--- config.mk ---
export PLATFORM = ihp-sg13g2
export DESIGN_NAME = flag_ctx_ctrl_flat
export DESIGN_NICKNAME = d
export VERILOG_FILES = /design/src/rtl/flag_ctx_ctrl_if.sv /design/src/rtl/flag_ctx_ctrl.sv /design/src/flat_wrapper.sv
export SDC_FILE = /design/constraint.sdc
export NUM_CORES = 1
export LEC_CHECK = 0
export ABC_AREA = 1
export BUFFER_PORTS_ARGS = -buffer_cell sg13g2_buf_2
export CAP_MARGIN = 20
export CORE_MARGIN = 20
export CORE_UTILIZATION = 48
export DETAILED_ROUTE_END_ITERATION = 16
export PLACE_DENSITY_LB_ADDON = 0.15
export SLEW_MARGIN = 20
export SYNTH_ARGS = -nofsm -noshare
export SYNTH_HDL_FRONTEND = slang
export SYNTH_SLANG_ARGS = --single-unit
--- constraint.sdc ---
create_clock -name clk -period 1.1 [get_ports clk]
set_clock_uncertainty 0.2 [all_clocks]
set_input_delay 0.165 -clock clk [delete_from_list [all_inputs] [get_ports clk]]
set_output_delay 0.165 -clock clk [all_outputs]
set_load 0.03 [all_outputs]
--- src/rtl/flag_ctx_ctrl_if.sv ---
// Bus between the CPU core and the flag-context controller.
// The master drives the flag/interrupt/condition requests; the slave answers.
interface flag_ctx_ctrl_if #(
    parameter int unsigned DEPTH = 4
);
    localparam int unsigned DW = $clog2(DEPTH) + 1;

    logic          alu_valid;
    logic [3:0]    alu_flags;
    logic [3:0]    cur_flags;
    logic          int_enter;
    logic          int_return;
    logic          cond_req;
    logic [3:0]    cond_code;
    logic          err_clr;

    logic          flags_en;
    logic          flags_src_sel;
    logic [3:0]    flags_restore;
    logic          cond_valid;
    logic          cond_taken;
    logic          busy;
    logic [DW-1:0] stack_depth;
    logic          stack_full;
    logic          stack_empty;
    logic          err_overflow;
    logic          err_underflow;

    modport master (
        output alu_valid, alu_flags, cur_flags, int_enter, int_return,
               cond_req, cond_code, err_clr,
        input  flags_en, flags_src_sel, flags_restore, cond_valid, cond_taken,
               busy, stack_depth, stack_full, stack_empty, err_overflow, err_underflow
    );

    modport slave (
        input  alu_valid, alu_flags, cur_flags, int_enter, int_return,
               cond_req, cond_code, err_clr,
        output flags_en, flags_src_sel, flags_restore, cond_valid, cond_taken,
               busy, stack_depth, stack_full, stack_empty, err_overflow, err_underflow
    );
endinterface

--- src/rtl/flag_ctx_ctrl.sv ---
// Flag-context controller: saves/restores {Z,N,C,V} across interrupts on a small
// LIFO and evaluates branch condition codes against the live flags.
module flag_ctx_ctrl #(
    parameter int unsigned DEPTH = 4
) (
    input  logic          clk,
    input  logic          reset,
    flag_ctx_ctrl_if.slave bus
);
    localparam int unsigned DW = $clog2(DEPTH) + 1;
    localparam int unsigned AW = $clog2(DEPTH);

    typedef enum logic {
        IDLE    = 1'b0,
        RESTORE = 1'b1
    } state_e;

    state_e        state_q, state_d;
    logic [3:0]    stack_q [DEPTH];
    logic [DW-1:0] depth_q, depth_d;
    logic          ovf_q, ovf_d;
    logic          unf_q, unf_d;
    logic          cond_valid_q, cond_valid_d;
    logic          cond_taken_q, cond_taken_d;

    logic          full, empty;
    logic          push, pop;
    logic          ovf_set, unf_set;
    logic [3:0]    push_data;
    logic [AW-1:0] push_idx, top_idx;
    logic          busy;

    // {Z,N,C,V} condition decode
    function automatic logic cond_eval(input logic [3:0] f, input logic [3:0] code);
        logic z, n, c, v, r;
        {z, n, c, v} = f;
        r = 1'b0;
        case (code)
            4'd0:  r = 1'b1;
            4'd1:  r = z;
            4'd2:  r = ~z;
            4'd3:  r = n;
            4'd4:  r = ~n;
            4'd5:  r = c;
            4'd6:  r = ~c;
            4'd7:  r = v;
            4'd8:  r = ~v;
            4'd9:  r = c & ~z;
            4'd10: r = ~c | z;
            4'd11: r = (n == v);
            4'd12: r = (n != v);
            4'd13: r = ~z & (n == v);
            4'd14: r = z | (n != v);
            default: r = 1'b0;
        endcase
        return r;
    endfunction

    assign full      = (depth_q == DW'(DEPTH));
    assign empty     = (depth_q == '0);
    assign push_idx  = depth_q[AW-1:0];
    assign top_idx   = AW'(depth_q - DW'(1));
    assign push_data = bus.alu_valid ? bus.alu_flags : bus.cur_flags;
    assign busy      = (state_q == RESTORE);

    // Next-state: interrupt entry beats return; RESTORE is a single pop cycle
    always_comb begin
        state_d = state_q;
        push    = 1'b0;
        pop     = 1'b0;
        ovf_set = 1'b0;
        unf_set = 1'b0;
        case (state_q)
            IDLE: begin
                if (bus.int_enter) begin
                    if (full) ovf_set = 1'b1;
                    else      push    = 1'b1;
                end else if (bus.int_return) begin
                    if (empty) unf_set = 1'b1;
                    else       state_d = RESTORE;
                end
            end
            RESTORE: begin
                pop     = ~empty;
                state_d = IDLE;
            end
            default: state_d = IDLE;
        endcase

        depth_d = depth_q;
        if (push)     depth_d = depth_q + DW'(1);
        else if (pop) depth_d = depth_q - DW'(1);

        ovf_d = (ovf_q & ~bus.err_clr) | ovf_set;
        unf_d = (unf_q & ~bus.err_clr) | unf_set;

        cond_valid_d = bus.cond_req;
        cond_taken_d = bus.cond_req & cond_eval(bus.cur_flags, bus.cond_code);
    end

    always_ff @(posedge clk or negedge reset) begin
        if (!reset) begin
            state_q      <= IDLE;
            depth_q      <= '0;
            ovf_q        <= 1'b0;
            unf_q        <= 1'b0;
            cond_valid_q <= 1'b0;
            cond_taken_q <= 1'b0;
            for (int i = 0; i < int'(DEPTH); i++) stack_q[i] <= '0;
        end else begin
            state_q      <= state_d;
            depth_q      <= depth_d;
            ovf_q        <= ovf_d;
            unf_q        <= unf_d;
            cond_valid_q <= cond_valid_d;
            cond_taken_q <= cond_taken_d;
            if (push) stack_q[push_idx] <= push_data;
        end
    end

    // The flags-register write port is steered directly by the state decode
    assign bus.flags_en      = busy | bus.alu_valid;
    assign bus.flags_src_sel = busy;
    assign bus.flags_restore = busy ? stack_q[top_idx] : 4'b0000;
    assign bus.busy          = busy;
    assign bus.cond_valid    = cond_valid_q;
    assign bus.cond_taken    = cond_taken_q;
    assign bus.stack_depth   = depth_q;
    assign bus.stack_full    = full;
    assign bus.stack_empty   = empty;
    assign bus.err_overflow  = ovf_q;
    assign bus.err_underflow = unf_q;
endmodule

--- src/flat_wrapper.sv ---
// flat-port wrapper written by rule: the top's interface ports become plain ports
module flag_ctx_ctrl_flat 
#(
    parameter int unsigned DEPTH = 4
)
  (clk, reset, bus_alu_valid, bus_alu_flags, bus_cur_flags, bus_int_enter, bus_int_return, bus_cond_req, bus_cond_code, bus_err_clr, bus_flags_en, bus_flags_src_sel, bus_flags_restore, bus_cond_valid, bus_cond_taken, bus_busy, bus_stack_depth, bus_stack_full, bus_stack_empty, bus_err_overflow, bus_err_underflow);
  flag_ctx_ctrl_if #(.DEPTH(DEPTH)) bus_i ();
  input  logic clk;
  input  logic reset;
  input wire logic [$bits(bus_i.alu_valid)-1:0] bus_alu_valid;
  input wire logic [$bits(bus_i.alu_flags)-1:0] bus_alu_flags;
  input wire logic [$bits(bus_i.cur_flags)-1:0] bus_cur_flags;
  input wire logic [$bits(bus_i.int_enter)-1:0] bus_int_enter;
  input wire logic [$bits(bus_i.int_return)-1:0] bus_int_return;
  input wire logic [$bits(bus_i.cond_req)-1:0] bus_cond_req;
  input wire logic [$bits(bus_i.cond_code)-1:0] bus_cond_code;
  input wire logic [$bits(bus_i.err_clr)-1:0] bus_err_clr;
  output wire logic [$bits(bus_i.flags_en)-1:0] bus_flags_en;
  output wire logic [$bits(bus_i.flags_src_sel)-1:0] bus_flags_src_sel;
  output wire logic [$bits(bus_i.flags_restore)-1:0] bus_flags_restore;
  output wire logic [$bits(bus_i.cond_valid)-1:0] bus_cond_valid;
  output wire logic [$bits(bus_i.cond_taken)-1:0] bus_cond_taken;
  output wire logic [$bits(bus_i.busy)-1:0] bus_busy;
  output wire logic [$bits(bus_i.stack_depth)-1:0] bus_stack_depth;
  output wire logic [$bits(bus_i.stack_full)-1:0] bus_stack_full;
  output wire logic [$bits(bus_i.stack_empty)-1:0] bus_stack_empty;
  output wire logic [$bits(bus_i.err_overflow)-1:0] bus_err_overflow;
  output wire logic [$bits(bus_i.err_underflow)-1:0] bus_err_underflow;
  assign bus_i.alu_valid = bus_alu_valid;
  assign bus_i.alu_flags = bus_alu_flags;
  assign bus_i.cur_flags = bus_cur_flags;
  assign bus_i.int_enter = bus_int_enter;
  assign bus_i.int_return = bus_int_return;
  assign bus_i.cond_req = bus_cond_req;
  assign bus_i.cond_code = bus_cond_code;
  assign bus_i.err_clr = bus_err_clr;
  assign bus_flags_en = bus_i.flags_en;
  assign bus_flags_src_sel = bus_i.flags_src_sel;
  assign bus_flags_restore = bus_i.flags_restore;
  assign bus_cond_valid = bus_i.cond_valid;
  assign bus_cond_taken = bus_i.cond_taken;
  assign bus_busy = bus_i.busy;
  assign bus_stack_depth = bus_i.stack_depth;
  assign bus_stack_full = bus_i.stack_full;
  assign bus_stack_empty = bus_i.stack_empty;
  assign bus_err_overflow = bus_i.err_overflow;
  assign bus_err_underflow = bus_i.err_underflow;
  flag_ctx_ctrl #(.DEPTH(DEPTH)) u_core (.clk(clk), .reset(reset), .bus(bus_i));
endmodule
# Yosys cells after proc, flatten, opt, wreduce, memory -nomap -nowiden
# Cells that the tools add are included.
[totals]
register_bits = 24
out_inout_bits = 16
word_cells = 81
[op_classes]
addsub = 2
order_cmp = 3
eq_ne = 17
n_mux = 26
bitwise_logic = 19
reduce_logical = 4
[op_table]
columns = ["operator", "count"]
rows = [
  ["4-bit equality test (second input constant)", 7],
  ["4-bit 2-to-1 mux", 5],
  ["16-bit bitwise mux", 1],
  ["4-bit by 3-bit equality test with 1-bit output (second input constant)", 4],
  ["1-bit case mux with 15 select lines", 1],
  ["1-bit 2-to-1 mux", 14],
  ["4-bit binary-select mux with 2-bit select", 1],
  ["4-bit demux with 2-bit select", 1],
  ["4-bit by 2-bit equality test with 1-bit output (second input constant)", 2],
  ["1-bit NOT", 7],
  ["3-bit greater-or-equal comparator (second input constant)", 2],
  ["3-bit 2-to-1 mux", 2],
  ["2-bit NOT with 3-bit output", 2],
  ["1-bit AND", 5],
  ["1-bit OR", 5],
  ["4-bit by 1-bit equality test with 1-bit output (second input constant)", 1],
  ["4-bit logical NOT", 1],
  ["3-bit by 1-bit adder with 3-bit output (second input constant)", 1],
  ["3-bit equality test (second input constant)", 1],
  ["3-bit logical NOT", 1],
  ["3-bit by 1-bit less-than comparator with 1-bit output (second input constant)", 1],
  ["3-bit by 1-bit subtractor with 3-bit output (second input constant)", 1],
  ["1-bit case mux with 2 select lines", 1],
  ["2-bit nonzero test", 1],
  ["3 further kinds", 3],
]

# Depth between registers and ports, before layout
# Gate-level depths: netlist (run 1).
[logic_depth]
word_depth = 6
mapped_depth = 9
mapped_depth_nobuf = 9

# Worst setup path after synthesis (run 1)
# OpenSTA, ideal clock, no wires.
[synth_timing]
path_type = "reg-to-reg"
from = "register u_core.depth_q[0] (netlist: u_core.bus.stack_depth[0])"
to = "register u_core.depth_q[2] (netlist: u_core.bus.stack_depth[2])"
t_arrival_ns = 1.002
setup_slack_ns = -0.231
path_stages_with_launch = 9
n_path_buf = 0
synth_period_minus_slack_ns = 1.331
cell_sequence = "dfrbpq_1 > nor2_2 > inv_4 > nor2_2 > nor2_2 > inv_2 > o21ai_1 > o21ai_1 > xnor2_1"
[synth_between]
elab_chain_cells = 5
[synth_lines]
columns = ["item", "line_no", "source"]
rows = [
  ["start, declared", "flag_ctx_ctrl.sv:20", "logic [DW-1:0] depth_q, depth_d;"],
  ["start signal, assigned", "flag_ctx_ctrl.sv:112", "depth_q <= depth_d;"],
  ["3-bit equality test (*)", "flag_ctx_ctrl.sv:59", "assign full = (depth_q == DW'(DEPTH));"],
  ["named net bus_stack_full", "flat_wrapper.sv:25", "output wire logic [$bits(bus_i.stack_full)-1:0] bus_stack_full;"],
  ["1-bit 2-to-1 mux (*)", "flag_ctx_ctrl.sv:76", "if (full) ovf_set = 1'b1;"],
  ["1-bit 2-to-1 mux (*)", "flag_ctx_ctrl.sv:75", "if (bus.int_enter) begin"],
  ["1-bit 2-to-1 mux (*)", "flag_ctx_ctrl.sv:73", "case (state_q)"],
  ["3-bit 2-to-1 mux / 2-bit nonzero test (equally long branches)", "n/a", ""],
]
# Mark *: on every way through the listed nets, which the timed path passes. The rest lies on a longest branch. The select of a mux whose other input is x is not followed.
# A chain may end at the register's enable or synchronous reset.

# Worst setup path after layout (run 1)
[layout_timing]
from = "register u_core.depth_q[0] (netlist: u_core.bus.stack_depth[0])"
to = "output port bus_flags_restore[3]"
[layout_between]
elab_chain_cells = 6
[layout_lines]
columns = ["item", "line_no", "source"]
rows = [
  ["3-bit by 1-bit subtractor with 3-bit output", "flag_ctx_ctrl.sv:62", "assign top_idx = AW'(depth_q - DW'(1));"],
  ["2-bit NOT with 3-bit output (implied by the code)", "flag_ctx_ctrl.sv:124", "assign bus.flags_restore = busy ? stack_q[top_idx] : 4'b0000;"],
  ["4-bit binary-select mux with 2-bit select", "flag_ctx_ctrl.sv:124", ""],
  ["4-bit 2-to-1 mux (implied by the code) (2 in series)", "flag_ctx_ctrl.sv:124", ""],
  ["4-bit 2-to-1 mux", "flag_ctx_ctrl.sv:124", ""],
  ["end, declared", "flat_wrapper.sv:20", "output wire logic [$bits(bus_i.flags_restore)-1:0] bus_flags_restore;"],
]
# No other way between the ends. The select of a mux whose other input is x is not followed.

==> results.ini, run 1 <==
[status]
status=finished with violations
violations=setup timing

[pwr]
switching_power_uw=1050
leakage_uw=0.103
p_seq_frac=0.500
p_int_uw=2640
combPwrFrac=0.396
ir_worst_vdd_v=0.0153
power_switching_share=0.285
p_per_area_mw_per_mm2=1110
clkPwrFrac=0.105

[routing]
drt-total-wl_mm=5.30
firstDrtPassIters=4
num_vias=1262
drc=0
vias_per_cell=5.56
wl_per_cell_um=23.3
drt_iter0_markers=62
ant_nets=0

[global_routing]
grt-ovfl-total=0
grt_usage=0.0609
antenna_found_initial=0
grt_max_degree=9
grt_pass1_wl_mm=8.11
first_global_vias=1309

[clocking]
cts_buffer_depth=2
htree_levels=2
clkLatencyLatePin_ps=190
cts_made_buffers=5
numClockSinks=24
cts-root-buf=buf_4
tritoncts=done
clk_pin_slew_ps=50

[die]
initial_core_util=0.532
design.core.area_mm2=0.00450
die_y_um=111
ios=35
nWellTaps=0
row_count=17
die_w_um=111
die_area_mm2=0.0122

[yosys]
syn_area_per_cell_um2=15.6
synth_cell_types=22
yosysWarnings=1
yosysSeqAreaShare=0.491
synth-simple-area-share=0.213
synth_comb_area_leader=simple AND/OR/NAND/NOR gates
ys_ff_latch=24
synth_nets=173
netlist_area_mm2=0.00240
synth-compound-area-share=0.109
syn_inst=154
synth_xor_area_frac=0.0242
synth_mux_area_frac=0.106

[final_layout]
area_delta_synth_final_pct=39.1
num_antenna_cells=0
final_util=0.741
layout_common_cells=buf_2 (33), nand2_1 (27), dfrbpq_1 (21), buf_1 (18), inv_1 (15)
nets=245
drive_gt1_frac=0.348
layout_commonest_cell=buf_2

[sta]
final_hold_viol_count=0
slew_headroom=0.890
drv_fanout=0
worstMarginPinSlew_ps=275
rsz0062_at_grt=true
final.setup.tns_ps=-1790
setup_viol=17
final.period_utilization=1.14
slew_violations=0
min_period_ps=1260
fmax_mhz=795
layout_setup_ws_ps=-158

[critical_path]
setup.worst_path.class=flop to primary output
required_ps=730
worstPathMaxFanout=5
critPathArrivalTime_ps=890
critical_path.endpoint_type=primary output
worst_setup_path_start_kind=flop

[placement]
hpwl_mm=3.96
dpl_worst_slack_ps=-6.13
gp_congestion=0.523
io_buffers=34

[flow_run]
maxCapViolations=0

[worst_hold_path]
hold_path.class=primary input to flop

[worst paths after layout]
| kind | from | endpoint | slack (ps) | cells past startpoint |
|---|---|---|---|---|
| setup reg to reg | u_core.bus.stack_depth[1] | u_core.bus.stack_depth[2] | -120 | 8 |
| min in group asynchronous | reset | u_core.stack_q[13] | 350 | 2 |
| setup / recovery | u_core.bus.stack_depth[0] | bus_flags_restore[3] | -160 | 5 |
| hold / removal | bus_cond_code[2] | u_core.bus.cond_taken | 60 | 5 |
| hold reg to reg | u_core.bus.err_underflow | u_core.bus.err_underflow | 100 | 2 |
| max in group asynchronous | reset | u_core.bus.err_overflow | 60 | 3 |
[through the flow]
stage | area, um^2 | power [uW] | std cells | hold WS (ps)
finish | 3330 | 3700 | 227 | 60.8
global route | 3330 | 3900 | 227 | 78.1
CTS | 3240 | 3620 | 222 | 54.2
detailed placement | 2840 | 2970 | 200 | 69.0
global placement | 2840 | 2930 | 200 | 60.6
floorplan | 2430 | 2570 | 154 | -2.77
[cells in the mapped netlist (all sizes together)]
library cell	count	area, um^2
a22oi	4	43.4
a21oi	11	99.8
mux2	14	254
xor2	2	29.0
nand3	4	36.3
dfrbpq	24	1180
buf	1	7.26
inv	20	129
nand2b	1	9.07
xnor2	2	29.0
o21ai	13	118
nor3	3	34.5
nor2b	4	39.9
nand2	34	250
nor2	17	142
[per-layer routing]
layer	GRT usage	vias to the layer above	wire [um]
Metal4	0	0	172
Metal3	0.0926	27	2240
Metal1	-	668	-
Metal2	0.160	567	2880
Metal5	0	-	0
[timing repair]
item | in CTS | in global routing
gates resized for setup | 26 | 10
setup buffers | 9 | 7
hold buffers | 5 | 0
setup endpoints to repair | 16 | 25
pin swaps | 5 | 6
endpoints found under the hold margin | 8 | 0
[sequential cells by signal (all words and copies together) (netlist names)]
register and count:
u_core.bus.busy 1, u_core.bus.cond_taken 1, u_core.bus.cond_valid 1, u_core.bus.err_overflow 1
u_core.bus.err_underflow 1, u_core.bus.stack_depth 3, u_core.stack_q 16
[power groups by stage]
| stage | Clock, uW | Sequential [uW] | Combinational, uW |
|---|---|---|---|
| 5_1_grt | 431 | 1870 | 1600 |
| 4_1_cts | 399 | 1840 | 1380 |
| 3_5_place_dp | 0 | 1850 | 1120 |
| 3_3_place_gp | 0 | 1840 | 1100 |
| 2_1_floorplan | 0 | 1900 | 670 |
| 6_report | 387 | 1850 | 1460 |
[cell families (layout without fill, tap and decap cells)]
kind of cell / count (synthesis) / after routing
compound gates: 28 / 28
flops: 24 / 24
simple gates: 63 / 63
buf+inv: 21 / 94
xor+xnor: 4 / 4
mux: 14 / 14
[area by class of cell]
class / instances / area (um^2)
Timing Repair Buffer: 66 / 787
Inverter: 20 / 136
Sequential cell: 24 / 1180
Multi-Input combinational cell: 109 / 1140
Clock buffer: 8 / 94.3
Fill cell: 196 / 1170
[worst max-delay path, stage by stage, from the launching register on]
cell and delay [ps]:
dfrbpq_2 220, nand2_1 100, inv_2 70, a21oi_1 90, a21oi_2 110, buf_8 100
Note: power is estimated with default switching activity, not from simulation.
==> run 2: changes to the inputs <==
--- a/config.mk
+++ b/config.mk
@@ -6,11 +6,11 @@
 export NUM_CORES = 1
 export LEC_CHECK = 0
 export ABC_AREA = 1
-export BUFFER_PORTS_ARGS = -buffer_cell sg13g2_buf_2
 export CAP_MARGIN = 20
 export CORE_MARGIN = 20
-export CORE_UTILIZATION = 48
+export CORE_UTILIZATION = 55
 export DETAILED_ROUTE_END_ITERATION = 16
+export DONT_BUFFER_PORTS = 1
 export PLACE_DENSITY_LB_ADDON = 0.15
 export SLEW_MARGIN = 20
 export SYNTH_ARGS = -nofsm -noshare
==> run 2 against run 1 <==
Sequential power about the same. Combinational power decreased by 15%. Sequential share of layout area increased by 4.9 points. Flip-flop and latch count unchanged. First-iteration DRC count increased by 11%. Routed wire length decreased by 5.4%. Global-route usage increased by 0.49 points. The flow finishes with violations (hold timing, setup timing). Design area decreased by 12%. Die area decreased by 8.2%. Critical path type unchanged. Setup slack got worse by 13 ps. Clock power decreased by 21%. Register-to-register slack improved by 20 ps.
==> results.ini, run 2 (same netlist as run 1, synthesis figures left out) <==
[flow_run]
maxCapViolations=0

[critical_path]
worstPathMaxFanout=5
critical_path.endpoint_type=primary output
critPathArrivalTime_ps=910
worst_setup_path_start_kind=flop
required_ps=730
setup.worst_path.class=flop to primary output

[final_layout]
num_antenna_cells=0
layout_common_cells=nand2_1 (30), dfrbpq_1 (21), buf_1 (20), inv_1 (15), mux2_1 (14)
area_delta_synth_final_pct=22.2
drive_gt1_frac=0.234
largest_register=u_core.stack_q
nets=215
largest_reg_flops=16
layout_commonest_cell=nand2_1

[die]
nWellTaps=0
initial_core_util=0.603
row_count=16
design.core.area_mm2=0.00398
ios=35
die_w_um=106
die_y_um=106
die_area_mm2=0.0112

[sta]
final.period_utilization=1.16
worstMarginPinSlew_ps=264
slew_violations=0
slew_headroom=0.895
final.setup.tns_ps=-1730
holdWs_ps=-18.8
final_hold_viol_count=1
setup_viol=18
drv_fanout=0
layout_setup_ws_ps=-171
min_period_ps=1270
rsz0062_at_grt=true
fmax_mhz=787

[clocking]
tritoncts=done
cts-root-buf=buf_2
cts_buffer_depth=2
clk_pin_slew_ps=70
clkLatencyLatePin_ps=200
cts_made_buffers=5
numClockSinks=24
cts_hold_buf=7
htree_levels=2

[placement]
gp_congestion=0.531
io_buffers=0
hpwl_mm=3.57
dpl_worst_slack_ps=-43.1

[routing]
ant_nets=0
drc=0
wl_per_cell_um=25.4
drt-total-wl_mm=5.01
vias_per_cell=5.95
num_vias=1173
firstDrtPassIters=4
drt_iter0_markers=69

[global_routing]
grt_pass1_wl_mm=7.77
grt_usage=0.0658
antenna_found_initial=0
first_global_vias=1181
grt_max_degree=25
grt-ovfl-total=0

[pwr]
leakage_uw=0.0868
p_per_area_mw_per_mm2=1170
ir_worst_vdd_v=0.0125

[status]
status=finished with violations
violations=hold timing, setup timing

[worst_hold_path]
hold_path.class=primary input to flop

-- run 2: cell types whose count changed in the layout (fill, tap and decap cells not counted), moves of 3 or more --
cell and change:
buf_2 -20, buf_8 -8, nand2_1 +3, buf_4 -6, nor2_1 -4, nand2_2 -3, nor2_2 +4
-- run 2: report_power, final --
group	internal, uW	switching [uW]	total (uW)
Combinational	586	656	1240
Sequential	1690	187	1880
Clock	121	183	304
-- run 2: what timing repair did --
| action | 4_1_cts | 5_1_grt |
|---|---|---|
| pin swaps | 8 | 11 |
| hold endpoints to repair | 29 | 1 |
| setup endpoints to repair | 17 | 28 |
| setup buffers | 8 | 7 |
| gates resized for setup | 16 | 8 |
-- run 2: layer usage --
layer	GRT usage	wire, um	vias up
Metal5	0	0	-
Metal4	0.00574	257	0
Metal3	0.0951	2070	30
Metal2	0.174	2690	539
Metal1	-	-	604
-- run 2: final timing paths --
check / from / to / slack, ps / cells past startpoint
setup / recovery: u_core.bus.stack_depth[0] / bus_flags_restore[1] / -170 / 4
max in group asynchronous: reset / u_core.stack_q[12] / 50 / 3
hold / removal: bus_int_enter / u_core.bus.err_overflow / -20 / 4
min in group asynchronous: reset / u_core.stack_q[5] / 510 / 3
hold reg to reg: u_core.stack_q[14] / u_core.stack_q[14] / 120 / 2
setup reg to reg: u_core.bus.stack_depth[0] / u_core.bus.stack_depth[2] / -100 / 9
-- run 2: cell type report --
| cell class | instances | area (um^2) |
|---|---|---|
| fill | 173 | 1050 |
| timing repair buffer | 36 | 405 |
| inverter | 20 | 136 |
| multi-input combinational | 109 | 1140 |
| clock buffer | 8 | 67.1 |
| sequential | 24 | 1180 |
-- run 2: metrics by stage --
step           instances  power [uW]   util  area (um^2)
2_1_floorplan        154        2570      -         2430
3_3_place_gp         164        2800  0.630         2510
3_5_place_dp         164        2820  0.630         2510
4_1_cts              187        3350  0.712         2830
5_1_grt              197        3610  0.736         2930
6_report             197        3420  0.736         2930
-- run 2: worst max-delay path, stage by stage, from the launching register on --
cell	delay, ps
dfrbpq_2	230
buf_8	90
nor2_2	110
a22oi_1	100
a21oi_2	180
==> run 3: changes to the inputs <==
--- a/config.mk
+++ b/config.mk
@@ -9,6 +9,7 @@
 export CAP_MARGIN = 20
 export CORE_MARGIN = 20
 export CORE_UTILIZATION = 55
+export CTS_BUF_LIST = sg13g2_buf_8
 export DETAILED_ROUTE_END_ITERATION = 16
 export DONT_BUFFER_PORTS = 1
 export PLACE_DENSITY_LB_ADDON = 0.15
==> run 3 against run 2 <==
The run still ends with hold timing, setup timing unresolved. Critical path type unchanged. Global-route usage shrank 0.21 points. Highest routed layer unchanged. Die area is the same. Routed wire length fell by 2.7%. Core utilization is 1.0 points lower. First-iteration DRC count up 35%. Non-clock buffer count decreased by 6. Sequential power about the same. Power grew 5.1%. Setup slack better by 82 ps.
==> results.ini, run 3 (same netlist as run 1, synthesis figures left out) <==
[status]
status=finished with violations
violations=hold timing, setup timing

[sta]
final.setup.tns_ps=-1170
slew_headroom=0.891
worstMarginPinSlew_ps=272
slew_violations=0
fmax_mhz=842
min_period_ps=1190
drv_fanout=0
setup_viol=18
final_hold_viol_count=24
holdWs_ps=-80.8
layout_setup_ws_ps=-88.3
rsz0062_at_grt=true
final.period_utilization=1.08

[clocking]
tritoncts=done
htree_levels=2
cts_made_buffers=5
clk_pin_slew_ps=30
cts_hold_buf=4
numClockSinks=24
cts_buffer_depth=2
cts-root-buf=buf_8
clkLatencyLatePin_ps=140

[die]
die_w_um=106
die_area_mm2=0.0112
initial_core_util=0.603
die_y_um=106
row_count=16
nWellTaps=0
design.core.area_mm2=0.00398
ios=35

[pwr]
ir_worst_vdd_v=0.0103
leakage_uw=0.0895
p_total_uw=3600
p_per_area_mw_per_mm2=1250

[placement]
io_buffers=0
dpl_worst_slack_ps=-43.1
gp_congestion=0.531
hpwl_mm=3.57

[final_layout]
drive_gt1_frac=0.220
largest_register=u_core.stack_q
layout_commonest_cell=nand2_1
area_delta_synth_final_pct=20.4
num_antenna_cells=0
final_util=0.726
nets=209
largest_reg_flops=16
layout_common_cells=nand2_1 (30), dfrbpq_1 (21), inv_1 (18), buf_1 (18), mux2_1 (14)

[worst_hold_path]
hold_path.class=primary input to asynchronous set/reset pin

[global_routing]
grt_max_degree=25
grt_pass1_wl_mm=7.57
first_global_vias=1118
antenna_found_initial=0
grt-ovfl-total=0
grt_usage=0.0637

[routing]
drc=0
vias_per_cell=6.08
wl_per_cell_um=25.5
drt_iter0_markers=93
metal4_length_um=240
drt-metal2-wl_mm=2.66
ant_nets=0
wl_metal3_mm=1.97
drt-total-wl_mm=4.88
firstDrtPassIters=4
num_vias=1161

[critical_path]
critPathArrivalTime_ps=820
setup.worst_path.class=flop to primary output
worstPathMaxFanout=6
worst_setup_path_start_kind=flop
r2r_slack_ps=-80
critical_path.endpoint_type=primary output
required_ps=730

[flow_run]
maxCapViolations=0

==> run 3: final timing paths <==
path                                           start  depth (start not counted)                        end
min reg2reg                       u_core.stack_q[14]                          2         u_core.stack_q[14]
max in group asynchronous                      reset                          0         u_core.stack_q[11]
min in group clk                    bus_cond_code[2]                          4      u_core.bus.cond_taken
max reg2reg                u_core.bus.stack_depth[0]                          9  u_core.bus.stack_depth[0]
min                                            reset                          0      u_core.bus.cond_valid
max                        u_core.bus.stack_depth[0]                          4       bus_flags_restore[2]
==> run 3: metrics by stage <==
step / std cells / cell area, um^2
finish: 191 / 2890
global route: 191 / 2890
floorplan: 154 / 2430
detailed placement: 164 / 2510
global placement: 164 / 2510
CTS: 183 / 2810
==> run 3: routing by layer <==
metal	part of all wire	track usage
Metal2	0.55	0.176
Metal3	0.40	0.0899
Metal4	0.049	0.000884
Metal5	0	0
==> run 3: power breakdown <==
group,internal (uW),total (uW),switching [uW]
Clock,343,558,214
Sequential,1710,1890,185
Combinational,520,1150,630
Total,2570,3600,1030
==> run 3: what timing repair did <==
action,4_1_cts,5_1_grt
endpoints found under the setup margin,13,23
setup buffers,7,8
pin swaps,9,12
gates cloned,0,0
endpoints found under the hold margin,29,24
resized for setup,13,5
==> run 3: area by class of cell <==
type	instances	area, um^2
timing repair buffer	30	298
fill	178	1090
clock buffer	5	118
sequential	24	1180
clock inverter	3	16.3
inverter	20	132
multi-input combinational	109	1140
==> run 3: worst max-delay path, cell delays in order (launching register included) <==
cell,delay (ps)
dfrbpq_2,210
buf_2,90
nor2_2,100
a22oi_1,100
a21oi_2,180
